File: config.mk
export PLATFORM = asap7
export DESIGN_NAME = multicycle_control
export DESIGN_NICKNAME = d
export VERILOG_FILES = /design/src/rtl/multicycle_control.sv
export SDC_FILE = /design/constraint.sdc
export NUM_CORES = 1
export LEC_CHECK = 0
export ABC_CLOCK_PERIOD_IN_PS = 130
export BUFFER_PORTS_ARGS = -buffer_cell BUFx3_ASAP7_75t_R
export CELL_PAD_IN_SITES_DETAIL_PLACEMENT = 0
export CELL_PAD_IN_SITES_GLOBAL_PLACEMENT = 1
export CORE_AREA = 1 1 7.3 6.3
export CORNER = BC
export DETAILED_ROUTE_END_ITERATION = 12
export DIE_AREA = 0 0 8.3 7.3
export PLACE_DENSITY = 0.79
export SLEW_MARGIN = 20
export SYNTH_ARGS = -nofsm -noshare
export SYNTH_HDL_FRONTEND = slang
export SYNTH_SLANG_ARGS = --single-unit
File: constraint.sdc
# times in ps, capacitances in fF
create_clock -name clk -period 130 [get_ports clk]
set_input_delay 0 -clock clk [delete_from_list [all_inputs] [get_ports clk]]
set_output_delay 0 -clock clk [all_outputs]
set_load 0.5 [all_outputs]
File: src/rtl/multicycle_control.sv
// rtl/multicycle_control.sv - multicycle RISC-V control FSM with ALU and immediate decoders
// Optional MULTICYCLE_BNE_EN: BEQ state also resolves bne (f3=001) as a taken-on-nonzero branch.
module multicycle_control (
   input  logic       clk,
   input  logic       reset,
   input  logic [6:0] op,
   input  logic [2:0] f3,
   input  logic       f7,
   input  logic       zero,
   output logic       pcWrite,
   output logic       adrSrc,
   output logic       memWrite,
   output logic       irWrite,
   output logic       regWrite,
   output logic [1:0] resSrc,
   output logic [1:0] aluSrcA,
   output logic [1:0] aluSrcB,
   output logic [1:0] inmSrc,
   output logic [2:0] ALUControl,
   output logic [3:0] state
);

   typedef enum logic [3:0] {
      S_FETCH    = 4'd0,
      S_DECODE   = 4'd1,
      S_MEMADR   = 4'd2,
      S_MEMREAD  = 4'd3,
      S_MEMWB    = 4'd4,
      S_MEMWRITE = 4'd5,
      S_EXECUTER = 4'd6,
      S_ALUWB    = 4'd7,
      S_EXECUTEI = 4'd8,
      S_JAL      = 4'd9,
      S_BEQ      = 4'd10
   } state_t;

   localparam logic [6:0] OP_LW   = 7'b0000011;
   localparam logic [6:0] OP_SW   = 7'b0100011;
   localparam logic [6:0] OP_R    = 7'b0110011;
   localparam logic [6:0] OP_I    = 7'b0010011;
   localparam logic [6:0] OP_JAL  = 7'b1101111;
   localparam logic [6:0] OP_BEQ  = 7'b1100011;

   state_t     r_state;
   state_t     w_next;
   logic [1:0] w_alu_op;
   logic       w_pc_update;
   logic       w_branch;
   logic       w_take;

   always_ff @(posedge clk) begin
      if (reset)
         r_state <= S_FETCH;
      else
         r_state <= w_next;
   end

   always_comb begin
      w_next = S_FETCH;
      case (r_state)
         S_FETCH:  w_next = S_DECODE;
         S_DECODE: begin
            case (op)
               OP_LW, OP_SW: w_next = S_MEMADR;
               OP_R:         w_next = S_EXECUTER;
               OP_I:         w_next = S_EXECUTEI;
               OP_JAL:       w_next = S_JAL;
               OP_BEQ:       w_next = S_BEQ;
               default:      w_next = S_FETCH;
            endcase
         end
         S_MEMADR:   w_next = (op == OP_LW) ? S_MEMREAD : S_MEMWRITE;
         S_MEMREAD:  w_next = S_MEMWB;
         S_EXECUTER: w_next = S_ALUWB;
         S_EXECUTEI: w_next = S_ALUWB;
         S_JAL:      w_next = S_ALUWB;
         default:    w_next = S_FETCH;
      endcase
   end

   // Reset presents FETCH mux selects but suppresses every write enable.
   always_comb begin
      adrSrc      = 1'b0;
      memWrite    = 1'b0;
      irWrite     = 1'b0;
      regWrite    = 1'b0;
      resSrc      = 2'b00;
      aluSrcA     = 2'b00;
      aluSrcB     = 2'b00;
      w_alu_op    = 2'b00;
      w_pc_update = 1'b0;
      w_branch    = 1'b0;
      if (reset) begin
         aluSrcB = 2'b10;
         resSrc  = 2'b10;
      end else begin
         case (r_state)
            S_FETCH: begin
               irWrite     = 1'b1;
               aluSrcB     = 2'b10;
               resSrc      = 2'b10;
               w_pc_update = 1'b1;
            end
            S_DECODE: begin
               aluSrcA = 2'b01;
               aluSrcB = 2'b01;
            end
            S_MEMADR: begin
               aluSrcA = 2'b10;
               aluSrcB = 2'b01;
            end
            S_MEMREAD: adrSrc = 1'b1;
            S_MEMWB: begin
               resSrc   = 2'b01;
               regWrite = 1'b1;
            end
            S_MEMWRITE: begin
               adrSrc   = 1'b1;
               memWrite = 1'b1;
            end
            S_EXECUTER: begin
               aluSrcA  = 2'b10;
               w_alu_op = 2'b10;
            end
            S_EXECUTEI: begin
               aluSrcA  = 2'b10;
               aluSrcB  = 2'b01;
               w_alu_op = 2'b10;
            end
            S_ALUWB: regWrite = 1'b1;
            S_JAL: begin
               aluSrcA     = 2'b01;
               aluSrcB     = 2'b10;
               w_pc_update = 1'b1;
            end
            S_BEQ: begin
               aluSrcA  = 2'b10;
               w_alu_op = 2'b01;
               w_branch = 1'b1;
            end
            default: ;
         endcase
      end
   end

`ifdef MULTICYCLE_BNE_EN
   always_comb begin
      case (f3)
         3'b000:  w_take = zero;
         3'b001:  w_take = ~zero;
         default: w_take = 1'b0;
      endcase
   end
`else
   assign w_take = zero;
`endif

   assign pcWrite = w_pc_update | (w_branch & w_take);

   always_comb begin
      case (op)
         OP_SW:   inmSrc = 2'b01;
         OP_BEQ:  inmSrc = 2'b10;
         OP_JAL:  inmSrc = 2'b11;
         default: inmSrc = 2'b00;
      endcase
   end

   always_comb begin
      ALUControl = 3'b000;
      case (w_alu_op)
         2'b01: ALUControl = 3'b001;
         2'b10: begin
            case (f3)
               3'b000:  ALUControl = ({op[5], f7} == 2'b11) ? 3'b001 : 3'b000;
               3'b010:  ALUControl = 3'b101;
               3'b110:  ALUControl = 3'b011;
               3'b111:  ALUControl = 3'b010;
               default: ALUControl = 3'b000;
            endcase
         end
         default: ALUControl = 3'b000;
      endcase
   end

   assign state = r_state;

endmodule

# --- After elaboration in Yosys (flattened, before gate mapping) ---
# Cells that the tools add are included.
word_totals:
  register_bits: 4
  ramBits: 0
  mem_count: 0
  romBits: 0
  in_bits: 14
  latchBits: 0
  output_inout_bits: 20
op_classes:
  shift: 0
  eq_ne: 22
  add_sub_neg: 0
  multipliers: 0
  n_reduce_logical: 11
  n_mux: 27
  n_div: 0
  magnitude_cmp: 0
  bitwise: 2
ops:
  columns: ["operator", "count"]
  rows:
  - ["$pmux W4 S5", 2]
  - ["$eq A4 B3 Y1 const B", 4]
  - ["$pmux W2 S2", 4]
  - ["$eq A7 B6 Y1 const B", 2]
  - ["$eq A7 B7 Y1 const B", 2]
  - ["$mux W1", 13]
  - ["$eq A4 B4 Y1 const B", 3]
  - ["$pmux W3 S4", 1]
  - ["$reduce_or A2 Y1", 6]
  - ["$eq A4 B2 Y1 const B", 2]
  - ["$mux W2", 4]
  - ["$eq A7 B2 Y1 const B", 1]
  - ["$eq A7 B5 Y1 const B", 1]
  - ["$eq A3 B3 Y1 const B", 2]
  - ["$pmux W2 S3", 1]
  - ["$pmux W3 S2", 1]
  - ["$reduce_or A3 Y1", 2]
  - ["$eq A2 B2 Y1 const B", 2]
  - ["$eq A4 B1 Y1 const B", 1]
  - ["$logic_not A4 Y1", 1]
  - ["$reduce_or A4 Y1", 1]
  - ["$eq A3 B2 Y1 const B", 1]
  - ["$logic_not A3 Y1", 1]
  - ["$mux W3", 1]
  - ["other kinds (3)", 3]

# --- Logic depth before layout (Yosys ltp) ---
# Gate-level depths: netlist of run 1.
logic_depth:
  word_depth: 6
  ltp_mapped: 5
  depth_no_buf: 4

# --- Worst setup path after synthesis of run 1 ---
# No wires, ideal clock.
synth_timing:
  kind: "reg-to-reg"
  from: "reg r_state[3], in the netlist state[3]"
  to: "reg r_state[2], in the netlist state[2]"
  setup_time_ps: 15.1
  t_required_ps: 114.9
  n_path_buf: 1
  stages_incl_launch_ff: 5
  arrival_ps: 133.0
  setup_slack_ps: -18.2
  path_cell_list: "DFFHQNx1 BUFx4f AND3x4 AND5x2 OA31x2"
synth_between:
  elab_chain_cells: 3
  word_cells_on_any_way: 9
synth_lines:
  columns: ["element", "line_no", "source"]
  rows:
  - ["start: declaration", "44", "state_t r_state;"]
  - ["start signal: assignment", "55", "r_state <= w_next;"]
  - ["$eq A4 B4 Y1 or $eq A4 B3 Y1 (tied branches)", "60", "case (r_state)"]
  - ["$reduce_or A3 Y1 (no line)", null, null]
  - ["$pmux W4 S5 (*)", "60", null]
# Mark *: on every way between the ends. The rest lies on a longest branch, timed or not.
# A chain may end at the register's enable or synchronous reset.

# --- Final worst setup path of run 1 ---
layout_timing:
  from: "reg r_state[3], in the netlist state[3]"
  to: "out ALUControl[2]"
layout_between:
  elab_chain_cells: 6
  word_cells_on_any_way: 9
layout_lines:
  columns: ["element", "line_no", "source"]
  rows:
  - ["$eq A4 B4 Y1 or $eq A4 B3 Y1 (tied branches)", "97", "case (r_state)"]
  - ["$reduce_or A2 Y1 (no line)", null, null]
  - ["$pmux W2 S2 (*)", "97", null]
  - ["$mux W2 (*)", "93", "if (reset) begin"]
  - ["$eq A2 B2 Y1 or $eq A2 B1 Y1 (tied branches)", "171", "case (w_alu_op)"]
  - ["$pmux W3 S2 (*)", "171", null]
  - ["end: declaration", "19", "output logic [2:0] ALUControl,"]
# Marked as above.

==> results of run 1 <==
## per-layer routing
layer | GRT usage, % | vias to the layer above | share of wire, %
M7 | 0 | - | 0
M6 | 0 | 0 | 0
M5 | 2.57 | 0 | 5.1
M4 | 2.23 | 15 | 11
M3 | 10.9 | 59 | 46
M2 | 11.0 | 503 | 37
M1 | - | 412 | -
## cell usage after synthesis
library cell | n | share of area (%)
MAJx2 | 1 | 1.5
OR4x2 | 1 | 1.3
BUFx4f | 2 | 2.6
AO32x1 | 1 | 1.3
AND4x1 | 1 | 1.1
OA21x2 | 3 | 3.4
OR3x1 | 1 | 0.97
AND5x2 | 1 | 3.2
OR2x2 | 1 | 0.97
AND4x2 | 5 | 6.5
AOI21x1 | 1 | 1.3
NAND2x1 | 1 | 0.97
XOR2x2 | 1 | 1.8
OA211x2 | 4 | 5.2
NOR2x1 | 5 | 4.9
BUFx6f | 2 | 3.2
OA31x2 | 3 | 7.3
INVx1 | 7 | 3.4
INVx2 | 1 | 0.65
AND3x4 | 1 | 2.3
AND3x1 | 14 | 14
INVx8 | 2 | 3.2
AND2x2 | 10 | 9.7
AO21x1 | 7 | 6.8
DFFHQNx1 | 4 | 13
## final timing paths
check | startpoint | endpoint | depth (start not counted) | slack (ps)
setup reg to reg | state[2]$_SDFF_PP0_ | state[1]$_SDFF_PP0_ | 6 | -27
hold / removal | op[4] | state[3]$_SDFF_PP0_ | 3 | 10
hold reg to reg | state[1]$_SDFF_PP0_ | state[2]$_SDFF_PP0_ | 4 | 76
setup / recovery | state[3]$_SDFF_PP0_ | ALUControl[2] | 6 | -38
## worst register-to-register path: cells and delay by family (launching register included)
family	cells	stage delay (ps)
flops	1	41
buf+inv	2	35
compound gates	1	20
simple gates	3	52
## report_power, final
group | total (mW) | internal [mW] | switching [mW] | leakage, nW
clock network | 0.0492 | 0.0303 | 0.0189 | 0.130
registers | 0.0489 | 0.0482 | 0.000645 | 0.698
logic | 0.0869 | 0.0535 | 0.0334 | 14.2
total | 0.185 | 0.132 | 0.0529 | 15.0
## through the flow
stage               util, %  total power [mW]  instance area [µm²]  TNS (ps)  setup WS [ps]
floorplan                 -            0.0889                 9.07     -29.6          -14.9
global placement       45.1             0.126                 14.5      -136          -21.2
detailed placement     45.1             0.127                 14.5      -175          -26.8
CTS                    50.7             0.184                 16.3      -456          -36.7
global route           51.8             0.191                 16.6      -529          -42.3
finish                 51.8             0.185                 16.6      -460          -37.6
## cells by family after synthesis
kind of cell / Yosys count / synth area share, %
XOR/XNOR: 1 / 1.78
buffers and inverters: 14 / 13.1
AO/OA/AOI/OAI: 19 / 25.2
adder cells (fa/ha/maj): 1 / 1.46
flip-flops: 4 / 12.9
AND/OR/NAND/NOR: 41 / 45.5
## cell type report
cell class,count,area share (%)
inverter,10,3.94
tap,38,6.66
sequential,4,7.10
multi-input combinational,62,41.9
clock buffer,3,1.31
timing repair buffer,63,39.1
## timing repair
item / 4_1_cts / 5_1_grt
setup endpoints to repair: 17 / 19
setup buffers: 8 / 3
gates resized for setup: 20 / 7
pin swaps: 13 / 9
==> flow_metrics.tcl, run 1 <==
set metrics [dict create \
    peakVddDrop_mv 2.70 \
    setup_viol 19 \
    powerDensity_nw_per_um2 11100 \
    worst_hold_slack_ps 10.2 \
    ys_seq_area_share_pct 12.9 \
    dp.cells 168 \
    status "complete, but fails checks" \
    fp.dieH_um 7.30 \
    synth_nets 94 \
    hold_buffers 0 \
    fin_crit_sh_pct 129 \
    grt_util_all_layers_pct 5.45 \
    crit_family "flip-flops" \
    criticalPathCategory "register to output port" \
    antenna_left 0 \
    multi_input_area_um2 6.97 \
    worstHoldPathType "input pin to register" \
    ys_seq_elements 4 \
    htreeDepth 1 \
    die_w_um 8.30 \
    syn_area_um2 9.01 \
    period_needed_ps 168 \
    drt_wl_total_um 257 \
    clockBufferDepth 2 \
    cp_cell_sequence "BUFx3 > BUFx6f > AND3x1 > OA21x2 > AND4x1 > BUFx3" \
    fin_nets 158 \
    drive_above_1_share_pct 72.5 \
    max_slew_margin_pct 89.7 \
    port_buffers 33 \
    worst_path_largest_cell_delay_ps 45 \
    instances_no_fill 180 \
    start_util_pct 28.0 \
    cts_buffers 3 \
    violations "negative setup slack" \
    grt_overflow 0 \
    yosys_warnings 1 \
    required_ps 130 \
    ios 34 \
    drtIter0Drc 7 \
    fin_skew_ps 1.12 \
    grt_max_degree 7 \
    row_count 19 \
    final_cell_mix "BUFx3 (46), BUFx6f (17), AND3x1 (13)" \
    grt_pass1_vias 991 \
    cp_slowest_cell "DFFHQNx2" \
    clkTransAtPathRegs_ps 7 \
    seqCellArea_um2 1.18 \
    fmax_ghz 5.97 \
    synth_cell_types 25 \
    cp-start-kind "register" \
    drv_slew 0 \
    path_max_fanout 3 \
    coreArea_um2 32.1 \
    crit_buf_inv 3 \
    first_pass_iters 2 \
    drt-m2-wl_um 95 \
    critPathCaptureType "output port" \
    syn_to_final_growth_pct 84.6 \
    largest_register_ff_count 4 \
    wl_m3_um 119 \
    grt_pass1_wl_um 421 \
    p_leak_nw 15.0 \
    drcViolationCount 0 \
    via_per_inst 5.49 \
    diodes 0 \
    crit_top_cell "BUFx3" \
    cts.sinks 4 \
    fillCellCount 175 \
    vias 989 \
    rsz0062_at_grt "true" \
    final_common_cell "BUFx3" \
    hold_viol 0 \
    wl_per_cell_um 1.43 \
    cap_violations 0 \
    postSynthAreaPerCell_um2 0.113 \
    route.m4.wl_um 29 \
    cts_tree "built" \
    syn_inst 80 \
    setup_ws_ps -37.6 \
    clk_latency_ps 26 \
    tightest_slew_ps 32.9 \
    arrival_ps 168 \
    hpwlAfterDp_um 205 \
    die_area_um2 60.6 \
    place_congestion 0.516 \
    cts_root_buf "BUFx2" \
]
Power figures use the tool's default switching activity.
==> inputs of run 2 (changes only) <==
Settings changed: ABC_CLOCK_PERIOD_IN_PS 130 to 210, CORE_AREA 1 1 7.3 6.3 to 1 1 6.7 5.8, DIE_AREA 0 0 8.3 7.3 to 0 0 7.7 6.8, PLACE_DENSITY 0.79 to 0.89.
Clock period 130 ps to 210 ps, I/O delays scaled along.
==> run 2 against run 1 <==
Net effect: via count down 13%; clock power shrank 39%; largest cell class unchanged; final cell count shrank 18%; register-to-register slack improved by 64 ps; largest power group unchanged; the flow now finishes without violations; die area is 14% lower; critical endpoint unchanged; critical path depth decreased by 1.
==> flow_metrics.tcl, run 2 (synthesized netlist as in run 1, its figures left out) <==
set metrics [dict create \
    multi_input_area_um2 6.66 \
    cts.sinks 4 \
    port_buffers 33 \
    clkTransAtPathRegs_ps 7 \
    fin_skew_ps 0.768 \
    largest_register_ff_count 4 \
    peakVddDrop_mv 3.21 \
    max_slew_margin_pct 74.6 \
    wl_m3_um 88 \
    die_w_um 7.70 \
    crit_family "flip-flops" \
    tns_ps 0 \
    route.m4.wl_um 25 \
    min_from "op[4]" \
    powerDensity_nw_per_um2 7940 \
    criticalPathCategory "register to output port" \
    coreArea_um2 26.0 \
    worst_path_largest_cell_delay_ps 62 \
    drt-m2-wl_um 83 \
    rsz0062_at_grt "false" \
    worstHoldEndpoint "state[3]$_SDFF_PP0_" \
    p_leak_nw 9.27 \
    r2r_start "state[3]$_SDFF_PP0_" \
    die_area_um2 52.4 \
    place_area_um2 12.5 \
    fmax_ghz 5.11 \
    crit_buf_inv 2 \
    grt_overflow 0 \
    diodes 0 \
    drv_slew 0 \
    drive_above_1_share_pct 62.8 \
    final_common_cell "BUFx3" \
    cts_tree "built" \
    required_ps 210 \
    hold_buffers 0 \
    cp-start-kind "register" \
    ios 34 \
    row_count 17 \
    period_needed_ps 196 \
    instances_no_fill 147 \
    hpwlAfterDp_um 186 \
    final_area_um2 12.7 \
    place_congestion 0.476 \
    cts_setup_buffers 0 \
    via_per_inst 5.84 \
    worstHoldPathType "input pin to register" \
    antenna_left 0 \
    final_cell_mix "BUFx3 (34), AND3x1 (14), AND2x2 (10)" \
    cap_violations 0 \
    critPathCaptureType "output port" \
    dp.cells 144 \
    final_core_util_pct 48.7 \
    cts_root_buf "BUFx2" \
    post_cts_resize_count 0 \
    setup_viol 0 \
    rrSetupSlack_ps 37 \
    cp_slowest_cell "DFFHQNx1" \
    hold_depth 3 \
    drtIter0Drc 17 \
    htreeDepth 1 \
    clockBufferDepth 2 \
    arrival_ps 196 \
    first_pass_iters 3 \
    start_util_pct 34.6 \
    fin_crit_sh_pct 93.2 \
    r2r_end "state[2]$_SDFF_PP0_" \
    cts_buffers 3 \
    grt_pass1_vias 845 \
    grt_pass1_wl_um 359 \
    grt_max_degree 13 \
    wl_per_cell_um 1.42 \
    fp.dieH_um 6.80 \
    seqCellArea_um2 1.17 \
    drcViolationCount 0 \
    vias 859 \
    fin_nets 129 \
    cp_cell_sequence "INVx2 > AND3x1 > OA21x2 > AND4x1 > BUFx3" \
    syn_to_final_growth_pct 40.6 \
    tightest_slew_ps 81.2 \
    status "complete, no violations" \
    hold_viol 0 \
    clk_latency_ps 25 \
    ff2ff_path_depth 4 \
    fillCellCount 151 \
    drt_wl_total_um 209 \
    grt_util_all_layers_pct 5.31 \
    path_max_fanout 12 \
]
## run 2: power breakdown
part / internal (mW) / switching, mW
combinational: 0.0229 / 0.0149
sequential: 0.0299 / 0.00296
clock: 0.0188 / 0.0113
## run 2: area by class of cell
cell class                 instances  area share, %
multi-input combinational         62           52.6
tap                               34           7.83
clock buffer                       3           1.73
timing repair buffer              34           23.5
inverter                          10           5.18
sequential                         4           9.21
## run 2: worst max path at each step
stage / cells past startpoint / start / slack (ps) / endpoint
6_report: 5 / state[3]$_SDFF_PP0_ / 14 / ALUControl[2]
3_5_place_dp: 4 / state[3]$_SDFF_PP0_ / 37 / state[2]$_SDFF_PP0_
3_3_place_gp: 4 / state[3]$_SDFF_PP0_ / 41 / state[2]$_SDFF_PP0_
2_1_floorplan: 4 / state[3]$_SDFF_PP0_ / 62 / state[2]$_SDFF_PP0_
4_1_cts: 5 / state[3]$_SDFF_PP0_ / 16 / ALUControl[2]
5_1_grt: 5 / state[3]$_SDFF_PP0_ / 9 / ALUControl[2]
## run 2: metal layers
metal / up-vias / GRT usage, % / part of all wire (%)
M6: 0 / 0 / 0
M2: 440 / 11.3 / 40
M7: - / 0 / 0
M5: 0 / 1.13 / 5.7
M1: 354 / - / -
M3: 52 / 9.84 / 42
M4: 13 / 3.65 / 12
## run 2: per-stage QoR
| step | power [mW] | setup slack [ps] | hold slack (ps) |
|---|---|---|---|
| after global routing | 0.104 | 8.68 | 8.69 |
| after detailed placement | 0.0714 | 37.0 | 32.2 |
| after floorplan | 0.0550 | 61.8 | 7.75 |
| after CTS | 0.101 | 16.2 | 9.02 |
| after global placement | 0.0712 | 41.1 | 32.3 |
| final | 0.101 | 14.2 | 9.05 |
## run 2: tightest hold or removal path, cell delays in order
cell	delay, ps
BUFx3	12
AND3x1	11
OA211x2	21
==> inputs of run 3 (changes only) <==
Settings changed: MAX_ROUTING_LAYER set to M5.
==> run 3 against run 2 <==
Net effect: die area did not move; sequential share of layout area did not move; final cell count did not move; maximum frequency barely moved; clock-buffer cell count did not move; setup slack improved by 0.13 ps; clock skew barely moved; critical path depth did not move; non-clock buffer count did not move; core utilization did not move; clock power rose by 1%.
==> flow_metrics.tcl, run 3 (synthesized netlist as in run 1, its figures left out) <==
set metrics [dict create \
    setup_viol 0 \
    status "complete, no violations" \
    p_leak_nw 9.27 \
    path_max_fanout 12 \
    coreArea_um2 26.0 \
    r2r_end "state[2]$_SDFF_PP0_" \
    rsz0062_at_grt "false" \
    hpwlAfterDp_um 186 \
    tns_ps 0 \
    r2r_start "state[3]$_SDFF_PP0_" \
    ios 34 \
    drtIter0Drc 23 \
    drv_slew 0 \
    die_area_um2 52.4 \
    final_cell_mix "BUFx3 (34), AND3x1 (14), AND2x2 (10)" \
    drt-m2-wl_um 88 \
    grt_overflow 0 \
    hold_depth 3 \
    diodes 0 \
    critPathCaptureType "output port" \
    worstHoldPathType "input pin to register" \
    fmax_ghz 5.11 \
    hold_buffers 0 \
    clockBufferDepth 2 \
    antenna_left 0 \
    final_common_cell "BUFx3" \
    max_slew_margin_pct 74.9 \
    htreeDepth 1 \
    grt_util_all_layers_pct 7.06 \
    powerDensity_nw_per_um2 7970 \
    period_needed_ps 196 \
    highest_layer "M5" \
    fin_skew_ps 0.744 \
    place_congestion 0.523 \
    clk_latency_ps 25 \
    wl_m3_um 97 \
    grt_pass1_vias 862 \
    port_buffers 33 \
    min_from "op[4]" \
    required_ps 210 \
    cap_violations 0 \
    cts_root_buf "BUFx2" \
    cts.sinks 4 \
    wl_per_cell_um 1.46 \
    post_cts_resize_count 0 \
    tightest_slew_ps 80.5 \
    clkTransAtPathRegs_ps 7 \
    cts_tree "built" \
    hold_viol 0 \
    worst_hold_slack_ps 8.91 \
    vias 843 \
    drt_wl_total_um 215 \
    drive_above_1_share_pct 62.8 \
    grt_pass1_wl_um 365 \
    rrSetupSlack_ps 38 \
    cts_setup_buffers 0 \
    criticalPathCategory "register to output port" \
    worstHoldEndpoint "state[3]$_SDFF_PP0_" \
    grt_max_degree 13 \
    via_per_inst 5.73 \
    cts_buffers 3 \
    peakVddDrop_mv 3.12 \
    arrival_ps 196 \
    start_util_pct 34.6 \
    fin_nets 129 \
    fp.dieH_um 6.80 \
    syn_to_final_growth_pct 40.6 \
    row_count 17 \
    cp-start-kind "register" \
    route.m4.wl_um 20 \
    drcViolationCount 0 \
    ff2ff_path_depth 4 \
    largest_register_ff_count 4 \
    first_pass_iters 3 \
    die_w_um 7.70 \
    fin_crit_sh_pct 93.2 \
]
## run 3: area by class of cell
class | count | area (µm²)
sequential | 4 | 1.17
multi-input combinational | 62 | 6.66
fill | 136 | 13.4
timing repair buffer | 34 | 2.97
inverter | 10 | 0.656
tap | 34 | 0.991
clock buffer | 3 | 0.219
## run 3: per-layer routing
metal	up-vias	global-route usage [%]
M7	-	-
M6	0	-
M5	0	1.30
M4	13	3.09
M3	52	10.3
M2	424	11.7
M1	354	-
## run 3: worst max path at each step
stage	slack [ps]	from	end
3_5_place_dp	36	state[3]$_SDFF_PP0_	state[2]$_SDFF_PP0_
2_1_floorplan	62	state[3]$_SDFF_PP0_	state[2]$_SDFF_PP0_
5_1_grt	8	state[3]$_SDFF_PP0_	ALUControl[2]
4_1_cts	15	state[3]$_SDFF_PP0_	ALUControl[2]
6_report	14	state[3]$_SDFF_PP0_	ALUControl[2]
3_3_place_gp	41	state[3]$_SDFF_PP0_	state[2]$_SDFF_PP0_
## run 3: critical path, stage by stage, from the launching register on
cell      delay [ps]
DFFHQNx1          63
INVx2             20
AND3x1            29
OA21x2            23
AND4x1            22
BUFx3             12
## run 3: per-stage QoR
step | utilization [%] | setup slack (ps) | area, µm² | instances | total power, mW
6_report | 48.7 | 14.3 | 12.7 | 147 | 0.101
4_1_cts | 48.7 | 14.8 | 12.7 | 147 | 0.101
2_1_floorplan | - | 61.8 | 9.01 | 80 | 0.0550
5_1_grt | 48.7 | 7.77 | 12.7 | 147 | 0.104
3_5_place_dp | 47.8 | 35.6 | 12.5 | 144 | 0.0713
3_3_place_gp | 47.8 | 41.0 | 12.5 | 144 | 0.0712
## run 3: report_power, final
part           switching (mW)  internal (mW)  total, mW
sequential            0.00294         0.0299     0.0328
combinational          0.0149         0.0229     0.0378
clock                  0.0117         0.0188     0.0305
